## config.mk

```make
export PLATFORM = asap7
export DESIGN_NAME = prbs_err_window
export DESIGN_NICKNAME = d
export VERILOG_FILES = /design/src/rtl/prbs_err_window.sv
export SDC_FILE = /design/constraint.sdc
export NUM_CORES = 1
export LEC_CHECK = 0
export ABC_AREA = 1
export BUFFER_PORTS_ARGS = -buffer_cell BUFx2_ASAP7_75t_R
export CAP_MARGIN = 40
export CORE_ASPECT_RATIO = 0.6
export CORE_MARGIN = 1
export CORE_UTILIZATION = 27
export CORNER = BC
export DETAILED_ROUTE_END_ITERATION = 6
export HOLD_SLACK_MARGIN = 3.0
export SYNTH_ARGS = -nofsm -noshare
export SYNTH_HDL_FRONTEND = slang
export SYNTH_SLANG_ARGS = --single-unit
```

## constraint.sdc

```tcl
# times in ps, capacitances in fF
create_clock -name clk -period 140 [get_ports clk]
set_input_delay 28 -clock clk [delete_from_list [all_inputs] [get_ports clk]]
set_output_delay 28 -clock clk [all_outputs]
set_load 2 [all_outputs]
```

## src/rtl/prbs_err_window.sv

```systemverilog
// prbs_err_window: sliding loss-of-lock window for the PRBS checker.
//   clk, reset : clock, asynchronous active-high reset
//   clr        : clear both window counters (on entry to LOCKED)
//   valid      : a bit is being checked while LOCKED
//   mis        : that bit mismatched its prediction
//   loss       : combinational; this mismatch is the LOSS_THRESH-th in the window
module prbs_err_window #(
  parameter int unsigned WIN_LEN     = 64,
  parameter int unsigned LOSS_THRESH = 8
) (
  input  logic clk,
  input  logic reset,
  input  logic clr,
  input  logic valid,
  input  logic mis,
  output logic loss
);

  localparam int unsigned BIT_W = $clog2(WIN_LEN + 1);
  localparam int unsigned ERR_W = $clog2(LOSS_THRESH + 1);

  logic [BIT_W-1:0] wbit_q, wbit_d;
  logic [ERR_W-1:0] werr_q, werr_d;

  // Window counters and threshold compare; loss beats a same-cycle rollover.
  always_comb begin
    wbit_d = wbit_q;
    werr_d = werr_q;
    loss   = valid && mis && (werr_q == ERR_W'(LOSS_THRESH - 1));
    if (clr) begin
      wbit_d = '0;
      werr_d = '0;
    end else if (valid) begin
      if (loss || (wbit_q == BIT_W'(WIN_LEN - 1))) begin
        wbit_d = '0;
        werr_d = '0;
      end else begin
        wbit_d = wbit_q + BIT_W'(1);
        if (mis) werr_d = werr_q + ERR_W'(1);
      end
    end
  end

  always_ff @(posedge clk or posedge reset) begin
    if (reset) begin
      wbit_q <= '0;
      werr_q <= '0;
    end else begin
      wbit_q <= wbit_d;
      werr_q <= werr_d;
    end
  end

endmodule

```

## asap7_excerpts/config.mk

```make
# Excerpt of asap7/config.mk
# The design's config.mk overrides what is set with ?=.
export DONT_USE_CELLS          = *x1p*_ASAP7* *xp*_ASAP7*
export DONT_USE_CELLS          += SDF* ICG*
export PLACE_DENSITY ?= 0.60
export MIN_ROUTING_LAYER       ?= M2
export MIN_CLK_ROUTING_LAYER   ?= M4
export MAX_ROUTING_LAYER       ?= M7
```

## asap7_excerpts/tech.lef

```lef
# Excerpt of asap7/lef/asap7_tech_1x_201209.lef
LAYER M2
  TYPE ROUTING ;
  DIRECTION HORIZONTAL ;
  WIDTH 0.018 ;
  PITCH 0.045 0.036 ;
END M2
LAYER M3
  TYPE ROUTING ;
  DIRECTION VERTICAL ;
  PITCH 0.036 ;
  WIDTH 0.018 ;
END M3
LAYER M4
  TYPE ROUTING ;
  DIRECTION HORIZONTAL ;
  PITCH 0.048 ;
  WIDTH 0.024 ;
END M4
LAYER M5
  TYPE ROUTING ;
  DIRECTION VERTICAL ;
  PITCH 0.048 ;
  WIDTH 0.024 ;
END M5
LAYER M6
  TYPE ROUTING ;
  DIRECTION HORIZONTAL ;
  PITCH 0.064 ;
  WIDTH 0.032 ;
END M6
LAYER M7
  TYPE ROUTING ;
  DIRECTION VERTICAL ;
  PITCH 0.064 ;
  WIDTH 0.032 ;
  TYPE ROUTING ;
  DIRECTION VERTICAL ;
END M7
# Excerpt of asap7/lef/asap7sc7p5t_28_R_1x_220121a.lef
SITE asap7sc7p5t
  CLASS CORE ;
  SIZE 0.054 BY 0.270 ;
END asap7sc7p5t
```

## asap7_excerpts/setRC.tcl

```tcl
# Excerpt of asap7/setRC.tcl
# Resistance in kohm and capacitance in fF, per um of wire. Final timing uses extracted values instead.
set_layer_rc -layer M2 -resistance 4.62311E-02 -capacitance 1.84542E-01
set_layer_rc -layer M3 -resistance 3.63251E-02 -capacitance 1.53955E-01
set_layer_rc -layer M4 -resistance 2.03083E-02 -capacitance 1.89434E-01
set_layer_rc -layer M5 -resistance 1.93005E-02 -capacitance 1.71593E-01
set_layer_rc -layer M6 -resistance 1.18619E-02 -capacitance 1.76146E-01
set_layer_rc -layer M7 -resistance 1.25311E-02 -capacitance 1.47030E-01
set_wire_rc -signal -resistance 3.23151E-02 -capacitance 1.73323E-01
set_wire_rc -clock -resistance 5.13971E-02 -capacitance 1.44549E-01
```

## asap7_excerpts/cells.lib

```liberty
/* Excerpt of the cell library that the flow read, with its values unchanged. Cells: for some kinds
   of gate, the type with the most instances after synthesis of the first run. It also covers part
   of the worst setup path after layout of the first run. Delay tables are given for some arcs of
   that path. Units and nominal conditions, the same in each file, are given once. Other cells,
   attributes and tables are omitted. */
/* asap7/lib/NLDM/asap7sc7p5t_INVBUF_RVT_FF_nldm_220122.lib.gz */
library (asap7sc7p5t_INVBUF_RVT_FF_nldm_211120) {
  delay_model : table_lookup;
  capacitive_load_unit (1,ff);
  leakage_power_unit : "1pW";
  time_unit : "1ps";
  voltage_unit : "1V";
  nom_temperature : 0;
  nom_voltage : 0.77;
  operating_conditions (PVT_0P77V_0C) {
    process : 1;
    temperature : 0;
    voltage : 0.77;
  }
  cell (INVx1_ASAP7_75t_R) {
    area : 0.04374;
    leakage_power () {
      value : 32.6162;
    }
    pin (Y) {
      direction : output;
      function : "!A";
    }
    pin (A) {
      direction : input;
      capacitance : 0.683716;
    }
  }
}
/* asap7/lib/NLDM/asap7sc7p5t_SIMPLE_RVT_FF_nldm_211120.lib.gz */
library (asap7sc7p5t_SIMPLE_RVT_FF_nldm_250407) {
  lu_table_template (delay_template_7x7) {
    variable_1 : input_net_transition;
    variable_2 : total_output_net_capacitance;
  }
  cell (NAND2x2_ASAP7_75t_R) {
    area : 0.1458;
    pin (Y) {
      direction : output;
      function : "(!A) + (!B)";
      timing () {
        related_pin : "B";
        timing_sense : negative_unate;
        timing_type : combinational;
        cell_rise (delay_template_7x7) {
          index_1 ("5, 10, 20, 40, 80, 160, 320");
          index_2 ("1.44, 2.88, 5.76, 11.52, 23.04, 46.08, 92.16");
          values ( \
            "6.34255, 8.44249, 12.4331, 20.1678, 35.4578, 65.9191, 126.773", \
            "7.92297, 10.0419, 14.0515, 21.8378, 37.182, 67.673, 128.519", \
            "10.1703, 12.9648, 17.418, 25.23, 40.6147, 71.1516, 132.055", \
            "13.4707, 17.103, 22.9483, 32.1045, 47.5638, 78.1597, 139.102", \
            "18.4065, 23.1983, 30.8732, 42.9056, 61.3501, 92.3147, 153.208", \
            "26.0384, 32.2279, 42.4121, 58.3301, 82.613, 119.963, 181.664", \
            "38.362, 46.5426, 59.8287, 80.7345, 113.105, 162.384, 237.035" \
          );
        }
      }
    }
    pin (A) {
      direction : input;
      capacitance : 2.09909;
    }
    pin (B) {
      direction : input;
      capacitance : 2.22176;
    }
  }
  cell (NOR2x1_ASAP7_75t_R) {
    area : 0.08748;
    cell_leakage_power : 45.8729;
    leakage_power () {
      value : 45.8729;
    }
    pin (Y) {
      direction : output;
      function : "(!A * !B)";
    }
    pin (A) {
      direction : input;
      capacitance : 1.08944;
    }
    pin (B) {
      direction : input;
      capacitance : 1.10419;
    }
  }
  cell (NOR2x2_ASAP7_75t_R) {
    area : 0.1458;
    pin (Y) {
      direction : output;
      function : "(!A * !B)";
      timing () {
        related_pin : "B";
        timing_sense : negative_unate;
        timing_type : combinational;
        cell_fall (delay_template_7x7) {
          index_1 ("5, 10, 20, 40, 80, 160, 320");
          index_2 ("1.44, 2.88, 5.76, 11.52, 23.04, 46.08, 92.16");
          values ( \
            "5.86813, 7.70801, 11.1926, 17.9782, 31.4243, 58.2218, 111.784", \
            "7.20706, 9.18673, 12.7118, 19.545, 33.0224, 59.8424, 113.377", \
            "8.93499, 11.553, 15.7468, 22.679, 36.2024, 63.0602, 116.682", \
            "11.2469, 14.6501, 20.1329, 28.7236, 42.6161, 69.531, 123.135", \
            "14.3224, 18.793, 26.023, 37.358, 54.6758, 82.4575, 136.105", \
            "18.4472, 24.3319, 33.7411, 48.7668, 71.5415, 106.529, 162.142", \
            "23.7494, 31.6237, 44.0818, 63.6772, 93.9787, 140.067, 210.148" \
          );
        }
      }
    }
    pin (A) {
      direction : input;
      capacitance : 2.10831;
    }
    pin (B) {
      direction : input;
      capacitance : 2.22658;
    }
  }
}
/* asap7/lib/NLDM/asap7sc7p5t_SEQ_RVT_FF_nldm_220123.lib */
library (asap7sc7p5t_SEQ_RVT_FF_nldm_220123) {
  cell (DFFASRHQNx1_ASAP7_75t_R) {
    area : 0.37908;
    leakage_power () {
      value : 190.671;
    }
    pin (QN) {
      direction : output;
      function : "IQN";
    }
    pin (CLK) {
      direction : input;
      capacitance : 0.503152;
    }
    pin (D) {
      direction : input;
      capacitance : 0.623429;
    }
    pin (RESETN) {
      direction : input;
      capacitance : 0.802909;
    }
    pin (SETN) {
      direction : input;
      capacitance : 1.16446;
    }
    ff (IQN,IQNN) {
      clear : "!SETN";
      clocked_on : "CLK";
      next_state : "!D";
      preset : "!RESETN";
    }
  }
}
```

Word level (Yosys, flattened, before mapping):

Index checks and enable logic that the tools add are counted.

* flip-flop bits (word level): 11
* bits in latches: 0
* memory bits (writable): 0
* ROM bits: 0
* bits of input ports: 5
* output and inout bits: 1
* logic and storage cells: 19
* memories: 0

* add/subtract/negate cells: 2
* multiply operators: 0
* div/mod/pow operators: 0
* magnitude comparators: 0
* equality and inequality tests: 2
* shifts and indexed selects: 0
* multiplexer cells: 7
* bitwise operators: 0
* reduce and logical (&&, ||, !) cells: 6

Operator list (count)
* two-way mux 7 bit: 3
* two-way mux 4 bit: 4
* adder 7 x 1 -> 7 bit, second input constant: 1
* equality test 7 x 6 -> 1 bit, second input constant: 1
* adder 4 x 1 -> 4 bit, second input constant: 1
* equality test 4 x 3 -> 1 bit, second input constant: 1
* nonzero test 3 bit: 1
* logical AND 1 bit: 2
* AND reduction 2 bit: 1
* nonzero test 2 bit: 1
* logical OR 1 bit: 1

Longest topological paths before layout:

Gate-level depths: netlist of the first run.

* depth in word-level cells: 6
* depth in mapped cells: 6
* depth with buffers taken out: 6

Least setup slack after synthesis of the first run:

OpenSTA, ideal clock, no wires.

* path type: flip-flop to flip-flop
* start: register werr_q[0]
* end: register werr_q[0]
* library setup time: 15.2 ps
* arrival time: 144.7 ps
* data required time: 124.8 ps
* setup slack: -19.9 ps
* stages on the path, launching flop included: 7
* path buffers: 0
* period minus slack after synthesis: 159.9 ps
* path through: DFFASRHQNx1 -> NOR2x2 -> NAND2x2 -> NOR2x2 -> NOR2x2 -> AO21x2 -> OAI21x1

* longest elaborated chain between the ends: 6
* elaborated cells between the ends (all ways): 10
* those cells by class: add/sub (1); eq/ne (1); mux (4); reduce/logical (4)

Ends and longest elaborated chain
* start, declared: RTL line 23 `logic [ERR_W-1:0] werr_q, werr_d;`
* start signal, assigned: RTL line 50 `werr_q <= werr_d;`
* equality test 4 x 3 -> 1 bit (*): RTL line 29 `loss = valid && mis && (werr_q == ERR_W'(LOSS_THRESH - 1));`
* logical AND 1 bit (*): RTL line 29
* via loss: RTL line 16 `output logic loss`
* logical OR 1 bit (*): RTL line 34 `if (loss || (wbit_q == BIT_W'(WIN_LEN - 1))) begin`
* two-way mux 4 bit: RTL line 34
* two-way mux 4 bit: RTL line 33 `end else if (valid) begin`
* two-way mux 4 bit: RTL line 30 `if (clr) begin`

Mark *: on every way through the listed nets, which the timed path passes. The rest lies on a longest branch. The select of a mux whose other input is x is not followed.
A chain may end at the register's enable or synchronous reset.

Final worst setup path of the first run:

* start: register werr_q[0]
* end: output port loss

* longest elaborated chain between the ends: 2

Ends and longest elaborated chain (RTL line)
* equality test 4 x 3 -> 1 bit: 29
* logical AND 1 bit: 29
* end, declared: 16

No other way between the ends.

Cells and area after synthesis of the first run, for the excerpt's cell types:

Instances and area
* DFFASRHQNx1: count 11, area of all instances 4.170 um^2
* NOR2x1: count 11, area of all instances 0.962 um^2
* INVx1: count 10, area of all instances 0.437 um^2
* NOR2x2: count 5, area of all instances 0.729 um^2
* NAND2x2: count 2, area of all instances 0.292 um^2
* types not in the excerpt (14): count 35, area of all instances 4.301 um^2
* total: count 74, area of all instances 10.891 um^2

Slew, load and delay along the final worst setup path of the first run:

Loads are pin plus wire capacitance. Wire resistance can move a delay away from a plain table lookup.

* path type: flip-flop to output port
* clock arrival at the launching flip-flop: 29.8 ps

Arcs
* DFFASRHQNx1: pins CLK->QN, edge in and out rise->rise, wire delay to the input 0.0 ps, slew at the input 16.0 ps, output load 3.60 fF, cell delay 51.6 ps
* NOR2x2: pins B->Y, edge in and out rise->fall, wire delay to the input 0.7 ps, slew at the input 32.5 ps, output load 3.09 fF, cell delay 13.8 ps
* NAND2x2: pins B->Y, edge in and out fall->rise, wire delay to the input 0.2 ps, slew at the input 16.4 ps, output load 3.43 fF, cell delay 12.5 ps
* NOR2x2: pins B->Y, edge in and out rise->fall, wire delay to the input 0.6 ps, slew at the input 16.6 ps, output load 3.16 fF, cell delay 11.1 ps
* BUFx3: pins A->Y, edge in and out fall->fall, wire delay to the input 0.1 ps, slew at the input 15.8 ps, output load 2.30 fF, cell delay 16.4 ps

* arrival time: 137.0 ps
* data required time: 112.0 ps
* setup slack: -25.0 ps

==> flow_metrics.tcl, run 1 <==
set metrics [dict create \
    yosysSeqAreaShare_pct 38.3 \
    multi_input_area_um2 6.04 \
    p_sw_share_pct 36.4 \
    final_area_um2 15.4 \
    setup_viol 12 \
    hold_viol 0 \
    violations "negative setup slack" \
    cap_viol_max_count 0 \
    routedWlPerCell_um 1.22 \
    cts_root_buf "BUFx2" \
    drc_errors 0 \
    drtIter0Drc 5 \
    power_frac_comb_pct 43.9 \
    grt_pass1_vias 666 \
    clkTransAtPathRegs_ps 16 \
    layout_setup_ws_ps -25.0 \
    final_cells 153 \
    worstMarginPinSlew_ps 74.7 \
    final_antenna_net_count 0 \
    ys.flop_type "DFFASRHQNx1" \
    synth_commonest_cells "11 x DFFASRHQNx1, 11 x NOR2x1, 10 x INVx1" \
    dp_hpwl_um 146 \
    power_density_nw_per_um2 24100 \
    start_util_pct 29.1 \
    path_delay_family "flip-flops" \
    clkLatencyLatePin_ps 30 \
    worst-path-stages 4 \
    path_buf_inv 1 \
    cp-end-kind "primary output" \
    dpl.cell_count 144 \
    timing.final.crit_share_pct 118 \
    dr.pass1.iters 2 \
    numCtsBuffers 3 \
    power_frac_seq_pct 34.4 \
    wirelength_um 187 \
    crit_arrival_ps 137 \
    dp_worst_setup_slack_ps -18.2 \
    grt_start_max_net_pins 12 \
    vdd.ir_drop.worst_uv 4200 \
    grt_usage_pct 3.51 \
    p_int_w 0.000236 \
    cp_slowest_cell "DFFASRHQNx1" \
    period_needed_ps 165 \
    hold_path.class "in2reg" \
    ys_seq_elements 11 \
    synth_top_area_share_pct 38.3 \
    required_ps 112 \
    final_util_pct 41.1 \
    path_class "reg2out" \
    synth_area_leaders "DFFASRHQNx1 38%, NOR2x1 8.8%, OAI21x1 8.6%" \
    rsz0062_at_grt "true" \
    synth_cell_types 19 \
    ff2ff_setup_slack_ps -24 \
    clock_power_share_pct 21.6 \
    syn_area_per_cell_um2 0.147 \
    core.rowCount 17 \
    htree_levels 1 \
    io_buffers 5 \
    vias_per_cell 4.82 \
    final-seq-area_um2 4.17 \
    die_x_um 10.2 \
    finClkSkew_ps 1.64 \
    synth_area_leader_cell "DFFASRHQNx1" \
    r2r-end "werr_q[3]" \
    coreArea_um2 37.4 \
    hold_buffers 0 \
    reg2reg_depth 7 \
    die_area_um2 70.6 \
    area_delta_synth_final_pct 41.2 \
    drive_gt1_share_pct 43.7 \
    yosysWarnings 1 \
    critPathMaxStageDelay_ps 52 \
    p_sw_w 0.000135 \
    worst-path-max-fanout 3 \
    overflow 0 \
    gp_congestion 0.594 \
    clockBufferDepth 2 \
    crit_top_cell "NOR2x2" \
    grt_pass1_wl_um 299 \
    worstSetupEndpoint "loss" \
    r2r_start "werr_q[0]" \
    num_vias 737 \
    cts.sinks 11 \
    async_flop_share_pct 100 \
    syn_area_um2 10.9 \
    crit_chain "NOR2x2, NAND2x2, NOR2x2, BUFx3" \
    dpl_cell_area_um2 14.5 \
    num-fill-cells 175 \
    io_pins 6 \
    final_nets 125 \
    drv_slew 0 \
    n_antenna_cell 0 \
    p_leak_nw 9.13 \
    startpoint_type "flip-flop" \
    timing.slew.headroom_pct 76.7 \
    cts_tree "done" \
    startpoint "werr_q[0]" \
    fmax_ghz 6.06 \
    die_h_um 6.92 \
    status "complete, but fails checks" \
    synth_cells 74 \
]
cell families (layout without fill, tap and decap cells):
group | count (synthesis) | in the layout | synth area share [%]
XOR/XNOR | 7 | 7 | 10.3
buffers and inverters | 12 | 47 | 5.89
AO/OA/AOI/OAI | 14 | 14 | 14.9
other | 1 | 11 | 0.402
flip-flops | 11 | 11 | 38.3
AND/OR/NAND/NOR | 29 | 29 | 30.3
layer usage:
metal,global-route usage [%],vias up,wire length [µm]
M1,-,314,-
M6,0,0,0
M4,1.54,6,12
M3,5.41,24,77
M2,9.43,393,93
M5,1.09,0,3
M7,0,-,0
stage by stage:
stage / TNS [ps] / total power (W) / hold WS, ps
2_1_floorplan: -155 / 0.000240 / 27.6
3_3_place_gp: -132 / 0.000288 / 44.0
3_5_place_dp: -159 / 0.000289 / 44.8
4_1_cts: -245 / 0.000371 / 11.0
5_1_grt: -300 / 0.000384 / 11.5
6_report: -258 / 0.000370 / 12.3
worst min-delay path by stage:
stage          startpoint  cells past startpoint         to
6_report              clr                      2  wbit_q[6]
5_1_grt               clr                      2  wbit_q[6]
4_1_cts             reset                      2  werr_q[1]
3_5_place_dp        reset                      2  wbit_q[6]
3_3_place_gp        reset                      2  wbit_q[6]
2_1_floorplan       reset                      1  wbit_q[0]
worst reg2reg max path, stage delays in order, from the launching register on:
cell,delay [ps]
DFFASRHQNx1,52
NOR2x2,15
NAND2x2,11
NOR2x2,12
BUFx6f,14
NOR2x2,10
AO21x2,26
OAI21x1,11
area by class of cell:
| cell class | count | area share, % |
|---|---|---|
| tap | 34 | 6.45 |
| multi-input combinational | 50 | 39.2 |
| tie | 11 | 3.13 |
| timing repair buffer | 32 | 19.0 |
| inverter | 11 | 3.22 |
| clock buffer | 4 | 1.90 |
| sequential | 11 | 27.1 |
sequential cells by signal, indices dropped and copies added, names as in the netlist:
signal and count:
wbit_q 7, werr_q 4
power by group through the flow:
stage | combinational [W] | clock [W] | sequential (W)
after CTS | 0.000161 | 0.0000827 | 0.000128
after detailed placement | 0.000159 | 0 | 0.000130
final | 0.000163 | 0.0000801 | 0.000128
after global placement | 0.000159 | 0 | 0.000129
after global routing | 0.000168 | 0.0000863 | 0.000129
after floorplan | 0.000101 | 0 | 0.000139
repair_timing:
| action | CTS | global route |
|---|---|---|
| endpoints found under the setup margin | 12 | 12 |
| setup buffers | 3 | 2 |
| gates resized for setup | 1 | 0 |
| pin swaps | 10 | 5 |
placed cells by master, fill, tap and decap left out:
cell type,Yosys,final
XNOR2x2,3,3
NOR2x2,5,5
BUFx3,0,25
BUFx6f,1,3
OAI21x1,8,8
NAND2x1,3,3
DFFASRHQNx1,11,11
XOR2x2,4,4
TIEHIx1,1,11
OR4x1,4,4
AO21x2,1,1
AOI21x1,2,2
BUFx2,0,8
INVx2,1,1
NAND3x1,3,3
AOI211x1,1,1
NOR2x1,11,11
NAND2x2,2,2
NOR3x1,1,1
AO21x1,2,2
INVx1,10,10
(Power assumes the default switching activity.)
==> inputs of run 2 (changes only) <==
--- a/config.mk
+++ b/config.mk
@@ -5,7 +5,6 @@
 export SDC_FILE = /design/constraint.sdc
 export NUM_CORES = 1
 export LEC_CHECK = 0
-export ABC_AREA = 1
 export BUFFER_PORTS_ARGS = -buffer_cell BUFx2_ASAP7_75t_R
 export CAP_MARGIN = 40
 export CORE_ASPECT_RATIO = 0.6
@@ -14,6 +13,7 @@
 export CORNER = BC
 export DETAILED_ROUTE_END_ITERATION = 6
 export HOLD_SLACK_MARGIN = 3.0
+export PLACE_DENSITY = 0.45
 export SYNTH_ARGS = -nofsm -noshare
 export SYNTH_HDL_FRONTEND = slang
 export SYNTH_SLANG_ARGS = --single-unit
==> constraint.sdc (replaced) <==
# times in ps, capacitances in fF
create_clock -name clk -period 170 [get_ports clk]
set_input_delay 34 -clock clk [delete_from_list [all_inputs] [get_ports clk]]
set_output_delay 34 -clock clk [all_outputs]
set_load 2 [all_outputs]
==> run 2 against run 1 <==
Highest routed layer unchanged. Synthesized area shrank 13%. Clock power is 18% lower. Via count rose by 2.3%. Die area decreased by 9.9%. Sequential cell count unchanged. Combinational power down 77%. Core utilization down 1.8 points. Clock skew is 0.11 ps higher. Critical endpoint is now wbit_q[4]. Critical path depth rose by 1. The flow still finishes with violations (negative setup slack).
==> flow_metrics.tcl, run 2 <==
set metrics [dict create \
    wl_m2_um 93 \
    drtIter0Drc 9 \
    vias_per_cell 5.54 \
    start_util_pct 28.8 \
    routedWlPerCell_um 1.43 \
    n_antenna_cell 0 \
    htree_levels 1 \
    power_density_nw_per_um2 12800 \
    final_antenna_net_count 0 \
    final-seq-area_um2 4.17 \
    grtUsagem4_pct 2.26 \
    io_pins 6 \
    coreArea_um2 32.9 \
    grt_usage_pct 4.26 \
    yosysSeqAreaShare_pct 44.0 \
    cp-end-kind "flip-flop" \
    ys.flop_type "DFFASRHQNx1" \
    grt_pass1_vias 724 \
    hold_viol 0 \
    clkTransAtPathRegs_ps 16 \
    drv_slew 0 \
    power_frac_comb_pct 22.7 \
    p_int_w 0.000108 \
    worst-path-max-fanout 7 \
    cts_root_buf "BUFx2" \
    timing.final.crit_share_pct 113 \
    drc_errors 0 \
    violations "negative setup slack" \
    p_sw_w 0.0000572 \
    ys_seq_elements 11 \
    yosysWarnings 1 \
    numCtsBuffers 3 \
    cts_tree "done" \
    cap_viol_max_count 0 \
    p_leak_nw 6.96 \
    die_h_um 6.59 \
    top_regs "wbit_q: 7 flops, werr_q: 4 flops" \
    area_delta_synth_final_pct 36.5 \
    async_flop_share_pct 100 \
    timing.slew.headroom_pct 77.2 \
    p_total_w 0.000165 \
    required_ps 196 \
    core.rowCount 16 \
    synth_area_leader_cell "DFFASRHQNx1" \
    crit_arrival_ps 217 \
    fmax_ghz 5.23 \
    dp_hpwl_um 133 \
    grt_start_max_net_pins 12 \
    syn_area_per_cell_um2 0.137 \
    hold_buffers 0 \
    dr.pass1.iters 4 \
    grt_use_m2_pct 10.7 \
    status "complete, but fails checks" \
    finClkSkew_ps 1.75 \
    gp_congestion 0.522 \
    clockBufferDepth 2 \
    final_nets 110 \
    power_frac_seq_pct 37.7 \
    num-fill-cells 170 \
    vdd.ir_drop.worst_uv 2620 \
    num_vias 754 \
    drive_gt1_share_pct 40.4 \
    synth_area_leaders "DFFASRHQNx1 44%, NOR2x1 8.3%, AO21x1 5.5%" \
    final_area_um2 12.9 \
    dpl_cell_area_um2 12.1 \
    die_x_um 9.65 \
    dr_wl_m3_um 82 \
    rsz0062_at_grt "true" \
    path_class "reg2reg" \
    synth_cell_types 25 \
    multi_input_area_um2 4.58 \
    layout_setup_ws_ps -21.3 \
    clkLatencyLatePin_ps 30 \
    worstMarginPinSlew_ps 72.9 \
    hold_path.class "in2reg" \
    setup_viol 11 \
    grt.m3_usage_pct 7.19 \
    clock_power_share_pct 39.5 \
    grt_busiest_layer "M2" \
    mostFrequentLayoutCells "19 x BUFx3, 12 x INVx1, 11 x DFFASRHQNx1, 11 x TIEHIx1" \
    synth_cells 69 \
    largest_reg_flops 7 \
    syn_area_um2 9.48 \
    startpoint_type "flip-flop" \
    synth_commonest_cells "12 x INVx1, 11 x DFFASRHQNx1, 9 x NOR2x1" \
    synth_top_area_share_pct 44.0 \
    grt_pass1_wl_um 328 \
    wirelength_um 194 \
    synth.most_common_cell "INVx1" \
    period_needed_ps 191 \
    die_area_um2 63.6 \
    p_sw_share_pct 34.6 \
    regMostFlops "wbit_q" \
    overflow 0 \
    wl_m4_um 15 \
    cts.sinks 11 \
    mostFrequentLayoutCell "BUFx3" \
    io_buffers 5 \
]
## run 2: worst max-delay path: stages (launching register included)
cell and delay (ps):
DFFASRHQNx1 48, OR4x2 33, OR4x1 28, OA211x2 37, BUFx3 19, OA211x2 22
## run 2: through the flow
step / setup TNS (ps) / worst slack [ps] / util (%) / hold slack, ps / std cells
after floorplan: -278 / -34.5 / - / 29.1 / 79
after global placement: -187 / -21.9 / 36.8 / 41.5 / 127
after detailed placement: -193 / -22.7 / 36.8 / 41.2 / 127
after CTS: -173 / -20.7 / 38.9 / 12.6 / 135
after global routing: -219 / -25.4 / 39.3 / 13.6 / 136
final: -177 / -21.3 / 39.3 / 13.8 / 136
## run 2: power groups by stage
stage,logic [W],registers [W],clock network [W]
floorplan,0.0000229,0.0000658,0
global placement,0.0000348,0.0000641,0
detailed placement,0.0000348,0.0000641,0
CTS,0.0000372,0.0000623,0.0000667
global route,0.0000393,0.0000624,0.0000696
finish,0.0000375,0.0000624,0.0000653
## run 2: what timing repair did
item,CTS,global route
setup buffers,3,1
resized for setup,1,1
pin swaps,3,2
gates cloned,1,0
endpoints found under the setup margin,11,11
## run 2: metal layers
layer | vias up | part of all wire [%]
M7 | - | 0
M1 | 300 | -
M5 | 0 | 1.0
M6 | 0 | 0
M2 | 411 | 48
M4 | 5 | 7.7
M3 | 38 | 42
## run 2: final cells by class
| cell class | instances | area share, % |
|---|---|---|
| Multi-Input combinational cell | 43 | 35.4 |
| Sequential cell | 11 | 32.2 |
| Timing Repair Buffer | 23 | 15.1 |
| Tap cell | 32 | 7.22 |
| Inverter | 12 | 4.06 |
| Tie cell | 11 | 3.72 |
| Clock buffer | 4 | 2.25 |
## run 2: worst paths after layout
| path | from | endpoint | slack [ps] | cells after the start |
|---|---|---|---|---|
| worst min-delay path | clr | wbit_q[6] | 14 | 2 |
| worst max register to register | wbit_q[3] | wbit_q[4] | -21 | 5 |
| max in group asynchronous | reset | werr_q[3] | 139 | 2 |
| worst max-delay path | wbit_q[3] | wbit_q[4] | -21 | 5 |
| worst min register to register | werr_q[3] | werr_q[3] | 42 | 1 |
| min in group asynchronous | reset | werr_q[2] | 18 | 2 |
## run 2: cells by family (layout without fill, tap and decap cells)
group                     after synthesis  in the layout  share of synthesized area (%)
xor gates and xnor gates                1              1                           1.69
AOI/OAI and AO/OA                      18             19                           20.8
DFF                                    11             11                           44.0
buffers and inverters                  15             39                           9.08
and+or+nand+nor                        23             23                           24.0
other                                   1             11                          0.462
==> inputs of run 3 (changes only) <==
--- a/config.mk
+++ b/config.mk
@@ -11,6 +11,7 @@
 export CORE_MARGIN = 1
 export CORE_UTILIZATION = 27
 export CORNER = BC
+export CTS_BUF_LIST = BUFx16f_ASAP7_75t_R
 export DETAILED_ROUTE_END_ITERATION = 6
 export HOLD_SLACK_MARGIN = 3.0
 export PLACE_DENSITY = 0.45
==> run 3 against run 2 <==
The flow still finishes with violations (negative setup slack). First-iteration DRC count is 44% higher. Via count grew 3.4%. Clock skew is 0.48 ps lower. Maximum frequency grew 0.79%. Sequential power rose by 1%.
==> flow_metrics.tcl, run 3 (synthesis results as in run 2) <==
set metrics [dict create \
    top_regs "wbit_q: 7 flops, werr_q: 4 flops" \
    violations "negative setup slack" \
    dp_worst_setup_slack_ps -22.7 \
    cts.sinks 11 \
    core.rowCount 16 \
    worstMarginPinSlew_ps 73.3 \
    grt_usage_pct 4.47 \
    finClkSkew_ps 1.28 \
    r2r-end "wbit_q[2]" \
    critPathMaxStageDelay_ps 45 \
    area_delta_synth_final_pct 45.8 \
    final-seq-area_um2 4.17 \
    gp_congestion 0.522 \
    num-fill-cells 171 \
    worst-path-max-fanout 7 \
    setup_viol 11 \
    drv_slew 0 \
    routedWlPerCell_um 1.43 \
    dr.pass1.iters 4 \
    grtUsagem4_pct 2.46 \
    vdd.ir_drop.worst_uv 7830 \
    fmax_ghz 5.27 \
    clkLatencyLatePin_ps 28 \
    start_util_pct 28.8 \
    overflow 0 \
    timing.final.crit_share_pct 112 \
    worstHoldEndpoint "wbit_q[6]" \
    mostFrequentLayoutCell "BUFx3" \
    drive_gt1_share_pct 40.6 \
    path_delay_family "simple AND/OR/NAND/NOR gates" \
    required_ps 192 \
    reg2reg_depth 5 \
    grt.m3_usage_pct 7.35 \
    cts_root_buf "BUFx16f" \
    whs_path_depth 2 \
    regMostFlops "wbit_q" \
    dpl_cell_area_um2 12.1 \
    n_antenna_cell 0 \
    htree_levels 1 \
    hold_viol 0 \
    crit_chain "OR4x2, OR4x1, OA211x2, AND4x2, AO221x1" \
    num_vias 780 \
    grt_use_m2_pct 10.7 \
    die_area_um2 63.6 \
    die_x_um 9.65 \
    largest_reg_flops 7 \
    status "complete, but fails checks" \
    cts_tree "done" \
    grt_busiest_layer "M2" \
    timing.slew.headroom_pct 77.1 \
    mostFrequentLayoutCells "21 x BUFx3, 13 x INVx1, 11 x DFFASRHQNx1, 11 x TIEHIx1, 8 x NOR2x1" \
    cp-end-kind "flip-flop" \
    crit_arrival_ps 212 \
    whs_ps 18.6 \
    path_class "reg2reg" \
    io_pins 6 \
    p_leak_nw 8.05 \
    dp_hpwl_um 133 \
    wirelength_um 197 \
    cap_viol_max_count 0 \
    r2r_start "wbit_q[3]" \
    multi_input_area_um2 4.58 \
    grt_pass1_wl_um 336 \
    clockBufferDepth 2 \
    hp-start "clr" \
    hold_path.class "in2reg" \
    die_h_um 6.59 \
    drtIter0Drc 13 \
    vias_per_cell 5.65 \
    final_nets 112 \
    path_buf_inv 0 \
    coreArea_um2 32.9 \
    final_area_um2 13.8 \
    power_density_nw_per_um2 22600 \
    layout_setup_ws_ps -19.8 \
    grt_pass1_vias 737 \
    grt_start_max_net_pins 12 \
    startpoint_type "flip-flop" \
    rsz0062_at_grt "true" \
    io_buffers 5 \
    drc_errors 0 \
    ff2ff_setup_slack_ps -20 \
    final_antenna_net_count 0 \
    setup-tns-final_ps -158 \
    clkTransAtPathRegs_ps 6 \
    cp_slowest_cell "DFFASRHQNx1" \
    period_needed_ps 190 \
    numCtsBuffers 3 \
]
## run 3: per-layer routing
layer | wire [µm] | vias up
M1 | - | 304
M2 | 90 | 421
M3 | 83 | 46
M4 | 17 | 9
M5 | 5 | 0
M6 | 0 | 0
M7 | 0 | -
## run 3: report_power, final
group / switching (W) / internal [W] / leakage [nW]
Sequential: 0.00000185 / 0.0000613 / 1.12
Combinational: 0.0000215 / 0.0000173 / 5.94
Clock: 0.0000487 / 0.000162 / 0.995
Total: 0.0000720 / 0.000240 / 8.05
## run 3: worst max path at each step
stage	start	endpoint	slack (ps)	cells after the start
5_1_grt	wbit_q[3]	wbit_q[2]	-25	5
4_1_cts	wbit_q[3]	wbit_q[4]	-18	5
3_3_place_gp	wbit_q[3]	wbit_q[4]	-22	5
6_report	wbit_q[3]	wbit_q[2]	-20	5
3_5_place_dp	wbit_q[3]	wbit_q[3]	-23	5
2_1_floorplan	wbit_q[0]	wbit_q[1]	-35	6
## run 3: worst register-to-register path, stage delays in order (launching register included)
cell	delay (ps)
DFFASRHQNx1	45
OR4x2	34
OR4x1	28
OA211x2	37
AND4x2	19
AO221x1	22
## run 3: repair_timing
item                       CTS  global route
cloned                       1             0
setup endpoints to repair   11            11
setup buffers                3             3
pin swaps                    3             2
gates resized for setup      1             1
hold buffers                 0             0
## run 3: final cells by class
cell class	instances	area share, %
Multi-Input combinational cell	43	33.1
Sequential cell	11	30.2
Timing Repair Buffer	25	15.4
Clock buffer	3	6.96
Tap cell	32	6.75
Inverter	12	3.80
Tie cell	11	3.48
Clock inverter	1	0.316
## run 3: per-stage QoR
stage	util (%)	total power, W	cells
floorplan	-	0.0000888	79
global placement	36.8	0.0000989	127
detailed placement	36.8	0.0000989	127
CTS	41.0	0.000313	135
global route	42.0	0.000321	138
finish	42.0	0.000312	138
